**src/rtl/rr_mux.sv**
```systemverilog
// rr_mux: N:1 valid/ready multiplexer with round-robin or fixed-priority
// arbitration and a single registered output stage (out_valid/out_data/
// out_channel). in_ready is combinational from in_valid, out_ready and the
// registered state; the outputs are driven only from registers.
module rr_mux #(
  parameter int BITS           = 8,
  parameter int CHANNELS       = 4,
  parameter int FIXED_PRIORITY = 0,
  localparam int CW            = (CHANNELS > 1) ? $clog2(CHANNELS) : 1
) (
  input  logic                     clk,
  input  logic                     reset_n,
  input  logic [CHANNELS-1:0]      in_valid,
  input  logic [CHANNELS*BITS-1:0] in_data,
  output logic [CHANNELS-1:0]      in_ready,
  output logic                     out_valid,
  output logic [BITS-1:0]          out_data,
  output logic [CW-1:0]            out_channel,
  input  logic                     out_ready
);

  // Lowest set bit of vec, returned as {found, index}.
  function automatic logic [CW:0] find_first(input logic [CHANNELS-1:0] vec);
    logic [CW:0] res;
    res = '0;
    for (int i = CHANNELS - 1; i >= 0; i--) begin
      res = vec[i] ? {1'b1, CW'(i)} : res;
    end
    return res;
  endfunction

  logic                r_out_valid;
  logic [BITS-1:0]     r_out_data;
  logic [CW-1:0]       r_out_channel;
  logic [CW-1:0]       r_last;

  logic [CHANNELS-1:0] w_above_last;
  logic [CW:0]         w_hi;
  logic [CW:0]         w_lo;
  logic [CW:0]         w_low_first;
  logic                w_grant_found;
  logic [CW-1:0]       w_grant_idx;
  logic                w_accept;
  logic                w_xfer;
  logic [BITS-1:0]     w_sel_data;

  // Arbitration: round-robin prefers channels above r_last (lowest first),
  // then wraps to channels 0..r_last, so r_last itself is considered last.
  always_comb begin
    w_above_last = '0;
    for (int i = 0; i < CHANNELS; i++) begin
      w_above_last[i] = (CW'(i) > r_last);
    end
    w_hi        = find_first(in_valid & w_above_last);
    w_lo        = find_first(in_valid & ~w_above_last);
    w_low_first = find_first(in_valid);
    if (FIXED_PRIORITY != 0) begin
      w_grant_found = w_low_first[CW];
      w_grant_idx   = w_low_first[CW-1:0];
    end else if (w_hi[CW]) begin
      w_grant_found = 1'b1;
      w_grant_idx   = w_hi[CW-1:0];
    end else begin
      w_grant_found = w_lo[CW];
      w_grant_idx   = w_lo[CW-1:0];
    end
  end

  // Handshake decode: one-hot in_ready for the granted channel, payload select.
  always_comb begin
    w_accept   = !r_out_valid || out_ready;
    w_xfer     = reset_n && w_accept && w_grant_found;
    w_sel_data = '0;
    in_ready   = '0;
    for (int i = 0; i < CHANNELS; i++) begin
      w_sel_data  = (CW'(i) == w_grant_idx) ? in_data[i*BITS +: BITS] : w_sel_data;
      in_ready[i] = w_xfer && (CW'(i) == w_grant_idx);
    end
  end

  // Output register and round-robin pointer; reset parks the pointer on the
  // top channel so channel 0 wins the first round-robin scan.
  always_ff @(posedge clk) begin
    if (!reset_n) begin
      r_out_valid   <= 1'b0;
      r_out_data    <= '0;
      r_out_channel <= '0;
      r_last        <= CW'(CHANNELS - 1);
    end else if (w_accept) begin
      if (w_grant_found) begin
        r_out_valid   <= 1'b1;
        r_out_data    <= w_sel_data;
        r_out_channel <= w_grant_idx;
        r_last        <= w_grant_idx;
      end else begin
        r_out_valid   <= 1'b0;
      end
    end
  end

  assign out_valid   = r_out_valid;
  assign out_data    = r_out_data;
  assign out_channel = r_out_channel;

endmodule
```
**config.mk**
```make
export PLATFORM = ihp-sg13g2
export DESIGN_NAME = rr_mux
export DESIGN_NICKNAME = d
export VERILOG_FILES = /design/src/rtl/rr_mux.sv
export SDC_FILE = /design/constraint.sdc
export NUM_CORES = 1
export LEC_CHECK = 0
export ABC_AREA = 1
export BUFFER_PORTS_ARGS = -buffer_cell sg13g2_buf_4
export CAP_MARGIN = 10
export CORE_UTILIZATION = 49
export CTS_CLUSTER_SIZE = 5
export DETAILED_ROUTE_END_ITERATION = 16
export HOLD_SLACK_MARGIN = 0.03
export PLACE_DENSITY = 0.81
export SYNTH_ARGS = -nofsm -noshare
export SYNTH_HDL_FRONTEND = slang
export SYNTH_SLANG_ARGS = --single-unit
```
**constraint.sdc**
```tcl
create_clock -name clk -period 1.5 [get_ports clk]
set_clock_uncertainty 0.15 [all_clocks]
set_input_delay 0.225 -clock clk [delete_from_list [all_inputs] [get_ports clk]]
set_output_delay 0.225 -clock clk [all_outputs]
set_load 0.05 [all_outputs]
```
==> out/qor.yml, run 1 <==
pwr:
  p_leak_nw: 70.3
  swShare: 0.338
  p_sw_mw: 0.439
  worst_ir_drop_vdd_mv: 5.12
  power_frac_clock: 0.085
  intPower_mw: 0.858
  power_mw: 1.30
  combPwrFrac: 0.489
  seqPwrFrac: 0.426
  p_per_area_nw_per_um2: 406
die:
  dieArea_um2: 9450
  pin_count: 54
  start_util: 0.506
  die_h_um: 97.2
  tap_cells: 0
  die_x_um: 97.2
  core_area_um2: 3740
  rows: 16
setup_path:
  crit_type: "reg -> reg"
  max_stage_delay_ps: 220
  crit_chain: "nor2_1 -> nor2_2 -> nor2_2 -> nand2b_1 -> nor3_2 -> buf_1 -> buf_1 -> buf_1 -> buf_1 -> buf_1 -> buf_1 -> buf_1 -> buf_1 -> a21oi_1"
  worstPathArrival_ps: 1510
  setup.worst_path.start: "r_last[0]$_SDFFE_PN1P_"
  required_ps: 1410
  path_common_cell: "buf_1"
  crit_fanout: 4
  endpoint_kind: "register"
  worst_r2r_startpoint: "r_last[0]$_SDFFE_PN1P_"
  worstSetupStartpointType: "register"
  cp_slowest_cell: "dfrbpq_2"
detailed_routing:
  wire_per_inst_um: 23.0
  wl_metal4_um: 586
  vias: 1456
  drt_iter0_drc: 134
  metal2_length_um: 3120
  remaining_drc_errors: 0
  first_pass_iters: 4
  route.metal3.wl_um: 2330
  viasPerCell: 5.56
  ant_nets: 0
  wirelength_um: 6030
placed_design:
  place_inst: 228
  io_buffers: 53
  dp_hpwl_um: 4270
  place_congestion: 0.514
  pre_cts_ws_ps: -13.5
clock_network:
  htree_levels: 1
  clock_latency_ps: 170
  path_clk_slew_ps: 70
  cts_hold_buf: 0
  cts_tree: "done"
  clockBufferDepth: 2
  numCtsBuffers: 3
  clock_sinks: 13
  root_buffer: "buf_2"
logic_synthesis:
  yosys.area.top_type: "dfrbpq_1"
  ys_seq_elements: 13
  synth_warnings: 1
  yosysSeqAreaShare: 0.336
  synth_cells: 154
  synth_area_leaders: "dfrbpq_1 (34%), nand3_1 (16%), nand2_1 (7.3%), a21oi_1 (5.3%), inv_1 (5.2%)"
  yosysUniqueCellTypes: 19
  synth_top_area_share: 0.336
  netlist_area_um2: 1900
  syn_avg_cell_area_um2: 12.3
finish:
  final_common_cell: "buf_4"
  multi_input_area_um2: 1070
  antenna_cells: 0
  syn2layout_area_growth_pct: 68.6
  final_cells: 262
  drive_gt1_frac: 0.378
  regArea_um2: 640
  finalNetCount: 302
  layout_common_cells: "buf_4 (50), nand3_1 (34), buf_1 (34)"
  n_fill_cell: 122
global_route:
  overflow: 0
  gr-usage-all-layers: 0.0832
  grt_max_degree: 9
  grt_pass1_wl_um: 8680
  antenna_found_initial: 0
  first_global_vias: 1426
timing:
  finalHoldViolCount: 0
  worst_slew_margin_rel: 0.922
  report.final.slew_viol_count: 0
  drv_fanout: 0
  period_share: 1.07
  max_freq_ghz: 0.624
  worst_slew_pin_slew_ps: 196
  final.setup.worst_slack_ps: -102
  post-route-min-period_ps: 1600
  rsz0062_at_grt: "true"
  setup_viol: 9
flow_run:
  max_cap_violations: 0
hold_path:
  hold_path.class: "in -> reg"
  min_from: "reset_n"
outcome:
  status: "finished with violations"
  violations: "setup timing"
## worst paths after layout
| check | to | cells past startpoint | slack [ps] |
|---|---|---|---|
| min reg2reg | out_channel[1]$_SDFFE_PN0P_ | 2 | 170 |
| max | out_valid$_SDFFE_PN0P_ | 14 | -100 |
| min | r_last[1]$_SDFFE_PN1P_ | 2 | 60 |
| max reg2reg | out_valid$_SDFFE_PN0P_ | 14 | -100 |
## cell type report
class | instances | share of cell area
Clock inverter | 1 | 0.00170
Tie cell | 13 | 0.0295
Inverter | 21 | 0.0386
Timing Repair Buffer | 99 | 0.388
Sequential cell | 13 | 0.200
Clock buffer | 3 | 0.00851
Multi-Input combinational cell | 112 | 0.334
## registers in the layout, summed over array words and instances, names as in the netlist
name	cells
out_valid	1
r_last	2
out_data	8
out_channel	2
## cells in the mapped netlist
cell type,number
nand3_1,34
nand2_1,19
inv_1,18
dfrbpq_1,13
nor2_1,12
a21oi_1,11
nand2_2,8
nand4_1,8
nor2b_1,8
nor3_1,6
buf_2,3
inv_2,3
nor2_2,3
a21oi_2,2
buf_8,2
buf_1,1
buf_16,1
nand2b_1,1
tiehi,1
## worst max-delay path: cells and delay by family (launching register included)
family / cells / cell delay, ps
buffers and inverters: 8 / 610
AOI/OAI and AO/OA: 1 / 60
and+or+nand+nor: 5 / 460
DFF: 1 / 220
## through the flow
| step | utilization | instance area (µm²) | TNS (ps) | hold WS, ps |
|---|---|---|---|---|
| after floorplan | - | 2020 | 0 | 160 |
| after global placement | 0.756 | 2830 | 0 | 143 |
| after detailed placement | 0.756 | 2830 | -18.2 | 147 |
| after CTS | 0.809 | 3030 | -6.90 | 57.8 |
| after global routing | 0.854 | 3200 | -1790 | 40.8 |
| final | 0.854 | 3200 | -257 | 64.8 |
## power by group through the flow
stage / Combinational, mW / Clock (mW) / Sequential, mW
floorplan: 0.279 / 0 / 0.628
global route: 0.680 / 0.129 / 0.556
CTS: 0.561 / 0.112 / 0.553
global placement: 0.508 / 0 / 0.559
detailed placement: 0.522 / 0 / 0.560
finish: 0.635 / 0.110 / 0.552
## cell families after synthesis
group / after synthesis / share of synthesized area
AO/OA/AOI/OAI: 13 / 0.0679
AND/OR/NAND/NOR: 99 / 0.462
other: 1 / 0.00383
flip-flops: 13 / 0.336
buffers and inverters: 28 / 0.130
## metal layers
layer   vias up  GRT usage  share of wire
Metal1      721          -              -
Metal5        -          0              0
Metal2      650      0.222           0.52
Metal4        0    0.00900          0.097
Metal3       85      0.117           0.39
## repair_timing
| action | in CTS | in global routing |
|---|---|---|
| endpoints found under the setup margin | 4 | 12 |
| pin swaps | 8 | 14 |
| setup buffers | 16 | 17 |
| gates resized for setup | 9 | 15 |
No activity file was read; power rests on OpenSTA's default activity.
==> run 2, diff against run 1 <==
--- a/config.mk
+++ b/config.mk
@@ -8,11 +8,12 @@
 export ABC_AREA = 1
 export BUFFER_PORTS_ARGS = -buffer_cell sg13g2_buf_4
 export CAP_MARGIN = 10
-export CORE_UTILIZATION = 49
+export CORE_MARGIN = 22
+export CORE_UTILIZATION = 45
 export CTS_CLUSTER_SIZE = 5
 export DETAILED_ROUTE_END_ITERATION = 16
 export HOLD_SLACK_MARGIN = 0.03
-export PLACE_DENSITY = 0.81
+export PLACE_DENSITY = 0.77
 export SYNTH_ARGS = -nofsm -noshare
 export SYNTH_HDL_FRONTEND = slang
 export SYNTH_SLANG_ARGS = --single-unit
==> out/qor.yml, run 2 (same netlist as run 1, synthesis figures left out) <==
outcome:
  status: "finished with violations"
  violations: "setup timing"
setup_path:
  endpoint_kind: "output port"
  worstSetupStartpointType: "register"
  cp.buffers_inverters: 3  # -5
  cp_slowest_cell: "dfrbpq_2"
  path_common_cell: "nand2_2"
  required_ps: 1120  # -290 ps
  cp_top_family: "simple AND/OR/NAND/NOR gates"
  max_stage_delay_ps: 250  # +30 ps
  crit_chain: "nand2_2 -> inv_2 -> nand2_2 -> nand2_2 -> nand2_2 -> nand2_2 -> nand2_2 -> nand2_2 -> inv_2 -> nor3_2 -> buf_8"
  crit_fanout: 6  # +2
  worstPathArrival_ps: 1150  # -360 ps
  crit_type: "reg -> out"
die:
  die_x_um: 109  # +12%
  tap_cells: 0  # unchanged
  core_area_um2: 3920  # +4.7%
  die_h_um: 109  # +12%
  dieArea_um2: 11900  # +26%
  pin_count: 54  # unchanged
  start_util: 0.484  # -0.0225
  rows: 16  # unchanged
detailed_routing:
  wirelength_um: 5500  # -8.8%
  vias: 1231  # -15%
  first_pass_iters: 4  # unchanged
  remaining_drc_errors: 0  # unchanged
  ant_nets: 0  # unchanged
  viasPerCell: 5.15  # -7.3%
  drt_iter0_drc: 46  # -66%
  wire_per_inst_um: 23.0  # about the same
pwr:
  worst_ir_drop_vdd_mv: 2.71  # -47%
  power_mw: 1.22  # -5.6%
  p_leak_nw: 83.4  # +19%
  p_per_area_nw_per_um2: 411  # +1.4%
hold_path:
  hold_path.class: "in -> reg"
timing:
  worst_slew_pin_slew_ps: 182  # -13.9 ps
  rsz0062_at_grt: "true"
  timing.hold.ws_ps: 67.0  # +2.22 ps
  worst_slew_margin_rel: 0.928  # +0.00555
  setup_viol: 4  # -5
  period_share: 1.02  # -0.0517
  report.final.slew_viol_count: 0  # unchanged
  tns_ps: -67.5  # +189 ps
  drv_fanout: 0  # unchanged
  max_freq_ghz: 0.656  # +5.1%
  final.setup.worst_slack_ps: -24.6  # +77.5 ps
  post-route-min-period_ps: 1520  # -77.5 ps
  finalHoldViolCount: 0  # unchanged
finish:
  drive_gt1_frac: 0.414  # +0.0364
  final_common_cell: "buf_4"
  layout_common_cells: "buf_4 (50), nand3_1 (34), inv_1 (18)"
  syn2layout_area_growth_pct: 57.0
  largest_register_ffs: 8  # unchanged
  multi_input_area_um2: 1070  # +0.34%
  antenna_cells: 0  # unchanged
  final_cells: 239  # -8.8%
  n_fill_cell: 193  # +58%
  regArea_um2: 640  # unchanged
  finalNetCount: 279  # -7.6%
  postLayoutCellArea_um2: 2980  # -6.9%
global_route:
  antenna_found_initial: 0  # unchanged
  first_global_vias: 1298  # -9.0%
  grt_max_degree: 9  # unchanged
  overflow: 0  # unchanged
  grt_pass1_wl_um: 8550  # -1.5%
  gr-usage-all-layers: 0.0660  # -0.0172
clock_network:
  root_buffer: "buf_2"
  path_clk_slew_ps: 70  # about the same
  clock_sinks: 13  # unchanged
  cts_tree: "done"
  clock_latency_ps: 170  # about the same
  htree_levels: 1  # unchanged
  clockBufferDepth: 2  # unchanged
  numCtsBuffers: 3  # unchanged
placed_design:
  place_inst: 228  # unchanged
  dpl_cell_area_um2: 2790  # -1.3%
  io_buffers: 53  # unchanged
  place_congestion: 0.587  # +14%
  dp_hpwl_um: 4510  # +5.5%
flow_run:
  max_cap_violations: 0  # unchanged
-- run 2: what timing repair did --
item                                    CTS  global route
hold buffers                              0             0
setup buffers                             7             2
pin swaps                                 7             7
endpoints found under the setup margin    4            16
gates resized for setup                  11            12
-- run 2: area by class of cell --
| type | count | share of cell area |
|---|---|---|
| Clock buffer | 3 | 0.00914 |
| Clock inverter | 1 | 0.00183 |
| Inverter | 21 | 0.0420 |
| Multi-Input combinational cell | 112 | 0.360 |
| Sequential cell | 13 | 0.215 |
| Tie cell | 13 | 0.0317 |
| Timing Repair Buffer | 76 | 0.341 |
-- run 2: worst register-to-register path, stage by stage (launching register included) --
cell and delay, ps:
dfrbpq_2 250, nand2_2 80, inv_2 40, nand2_2 60, nand2_2 40, nand2_2 60
nand2_2 40, nand2_2 60, nand2_2 70, buf_2 110, buf_2 100, nand3_1 90
nand2_1 60, nor2_1 50, nor2b_1 60
-- run 2: worst paths after layout --
check	startpoint	endpoint	slack, ps	depth (start not counted)
max	r_last[1]$_SDFFE_PN1P_	in_ready[1]	-20	11
min	reset_n	r_last[1]$_SDFFE_PN1P_	70	2
max reg2reg	r_last[1]$_SDFFE_PN1P_	out_data[5]$_SDFFE_PN0P_	70	14
min reg2reg	out_channel[1]$_SDFFE_PN0P_	out_channel[1]$_SDFFE_PN0P_	170	2
-- run 2: layer usage --
metal   wire length, µm  track usage  up-vias
Metal1                -            -      673
Metal2             2900        0.169      538
Metal3             2480        0.104       20
Metal4              111            0        0
Metal5                0            0        -
-- run 2: where the power goes --
part / internal [mW] / switching [mW]
combinational: 0.240 / 0.316
sequential: 0.530 / 0.0240
clock: 0.0423 / 0.0719
-- run 2: stage by stage --
stage | setup slack, ps | utilization
after floorplan | 10.1 | -
after global placement | 72.2 | 0.713
after detailed placement | 20.8 | 0.713
after CTS | -12.9 | 0.749
after global routing | -144 | 0.760
final | -24.6 | 0.760
==> run 3, diff against run 2 <==
--- a/config.mk
+++ b/config.mk
@@ -12,6 +12,7 @@
 export CORE_UTILIZATION = 45
 export CTS_CLUSTER_SIZE = 5
 export DETAILED_ROUTE_END_ITERATION = 16
+export GPL_TIMING_DRIVEN = 0
 export HOLD_SLACK_MARGIN = 0.03
 export PLACE_DENSITY = 0.77
 export SYNTH_ARGS = -nofsm -noshare
==> constraint.sdc (replaced) <==
create_clock -name clk -period 1.5 [get_ports clk]
set_clock_uncertainty 0.15 [all_clocks]
set_input_delay 0.225 -clock clk [delete_from_list [all_inputs] [get_ports clk]]
set_output_delay 0.225 -clock clk [all_outputs]
set_load 0.01 [all_outputs]
==> out/qor.yml, run 3 (same netlist as run 1, synthesis figures left out) <==
timing:
  worst_slew_pin_slew_ps: 215  # +32.7 ps
  rsz0062_at_grt: "true"
  drv_fanout: 0  # unchanged
  timing.hold.ws_ps: 69.7  # +2.69 ps
  max_freq_ghz: 0.579  # -12%
  worst_slew_margin_rel: 0.914  # -0.0131
  final.setup.worst_slack_ps: -226  # -201 ps
  period_share: 1.15  # +0.134
  report.final.slew_viol_count: 0  # unchanged
  setup_viol: 12  # +8
  post-route-min-period_ps: 1730  # +201 ps
  finalHoldViolCount: 0  # unchanged
finish:
  final_common_cell: "buf_4"
  drive_gt1_frac: 0.434  # +0.0202
  layout_common_cells: "buf_4 (54), nand3_1 (34), buf_1 (28)"
  largest_register_ffs: 8  # unchanged
  utilization: 0.913  # +0.154
  antenna_cells: 0  # unchanged
  finalNetCount: 307  # +10%
  syn2layout_area_growth_pct: 88.8
outcome:
  violations: "setup timing"
  status: "finished with violations"
die:
  core_area_um2: 3920  # unchanged
  die_x_um: 109  # unchanged
  tap_cells: 0  # unchanged
  start_util: 0.484  # unchanged
  die_h_um: 109  # unchanged
  pin_count: 54  # unchanged
  dieArea_um2: 11900  # unchanged
  rows: 16  # unchanged
clock_network:
  cts_tree: "done"
  clock_latency_ps: 180  # about the same
  root_buffer: "buf_2"
  clockBufferDepth: 2  # unchanged
  htree_levels: 1  # unchanged
  path_clk_slew_ps: 80  # about the same
  numCtsBuffers: 3  # unchanged
  clock_sinks: 13  # unchanged
  cts_hold_buf: 0  # unchanged
setup_path:
  worstPathArrival_ps: 1350  # +200 ps
  crit_fanout: 5  # -1
  required_ps: 1120  # about the same
  worstSetupStartpointType: "register"
  endpoint_kind: "output port"
  cp_slowest_cell: "dfrbpq_2"
  path_common_cell: "nand2_2"
  max_stage_delay_ps: 240  # about the same
  crit_chain: "inv_1 -> nand2_2 -> nand2_2 -> nand2b_1 -> nor3_2 -> nor2_2 -> buf_8 -> buf_16 -> nand2_2 -> nor3_2 -> buf_4"
  crit_type: "reg -> out"
detailed_routing:
  viasPerCell: 6.07  # +18%
  remaining_drc_errors: 0  # unchanged
  wire_per_inst_um: 30.1  # +31%
  vias: 1620  # +32%
  ant_nets: 0  # unchanged
  first_pass_iters: 4  # unchanged
  drt_iter0_drc: 191  # +320%
  wirelength_um: 8030  # +46%
global_route:
  metal4_usage: 0.00400  # +0.00400
  metal2_usage: 0.203  # +0.0340
  use_metal3: 0.117  # +0.0137
  overflow: 0  # unchanged
  gr-usage-all-layers: 0.0781  # +0.0121
  first_global_vias: 1489  # +15%
  busiest_layer: "Metal2"
  antenna_found_initial: 0  # unchanged
  grt_pass1_wl_um: 10300  # +21%
  grt_max_degree: 9  # unchanged
placed_design:
  io_buffers: 53  # unchanged
  pre_cts_ws_ps: -494  # -515 ps
  place_congestion: 0.605  # +2.9%
  dp_hpwl_um: 4810  # +6.7%
flow_run:
  max_cap_violations: 0  # unchanged
pwr:
  power_mw: 1.47  # +20%
  worst_ir_drop_vdd_mv: 2.32  # -14%
  p_per_area_nw_per_um2: 410  # -0.28%
  p_leak_nw: 70.2  # -16%
hold_path:
  hold_path.class: "in -> reg"
[run 3: changes by cell type in the layout (fill, tap and decap cells not counted), moves of 2 or more]
| cell | before | now |
|---|---|---|
| nand2_1 | 15 | 13 |
| buf_2 | 13 | 6 |
| nand2_2 | 12 | 14 |
| buf_1 | 11 | 28 |
| buf_16 | 0 | 6 |
| a21oi_2 | 2 | 4 |
| buf_8 | 5 | 13 |
| buf_4 | 50 | 54 |
| a21oi_1 | 11 | 9 |
[run 3: report_power, final]
group,internal [mW],switching (mW)
combinational,0.446,0.348
clock,0.0423,0.0741
sequential,0.530,0.0273
[run 3: timing repair]
action | CTS | global route
cloned | 0 | 0
setup buffers | 22 | 21
endpoints found under the setup margin | 16 | 16
gates resized for setup | 41 | 36
pin swaps | 13 | 24
[run 3: worst max-delay path, delay by kind of cell (launching register included)]
kind,cells,cell delay (ps)
buffers and inverters,4,340
flip-flops,1,240
AND/OR/NAND/NOR,7,600
[run 3: layer usage]
layer	up-vias	wire length, µm
Metal4	2	961
Metal3	154	3290
Metal1	736	-
Metal2	728	3770
Metal5	-	5
[run 3: layout make-up]
cell class	count	area, µm²
Buffer	7	156
Clock buffer	3	27.2
Clock inverter	1	5.44
Fill cell	98	339
Inverter	21	127
Multi-Input combinational cell	112	1090
Sequential cell	13	640
Tie cell	13	94.3
Timing Repair Buffer	97	1440
[run 3: worst paths after layout]
check,startpoint,to,slack (ps),cells after the start
worst max-delay path,r_last[1]$_SDFFE_PN1P_,in_ready[2],-230,11
worst min-delay path,reset_n,r_last[1]$_SDFFE_PN1P_,70,2
worst max register to register,r_last[1]$_SDFFE_PN1P_,out_data[0]$_SDFFE_PN0P_,-140,15
worst min register to register,out_channel[1]$_SDFFE_PN0P_,out_channel[1]$_SDFFE_PN0P_,170,2
[run 3: through the flow]
step	cell area, µm²	setup TNS (ps)	std cells
final	3580	-1700	267
after global routing	3580	-3170	267
after CTS	3240	-905	253
after detailed placement	2830	-5480	229
after global placement	2750	-570	219
after floorplan	1980	0	166
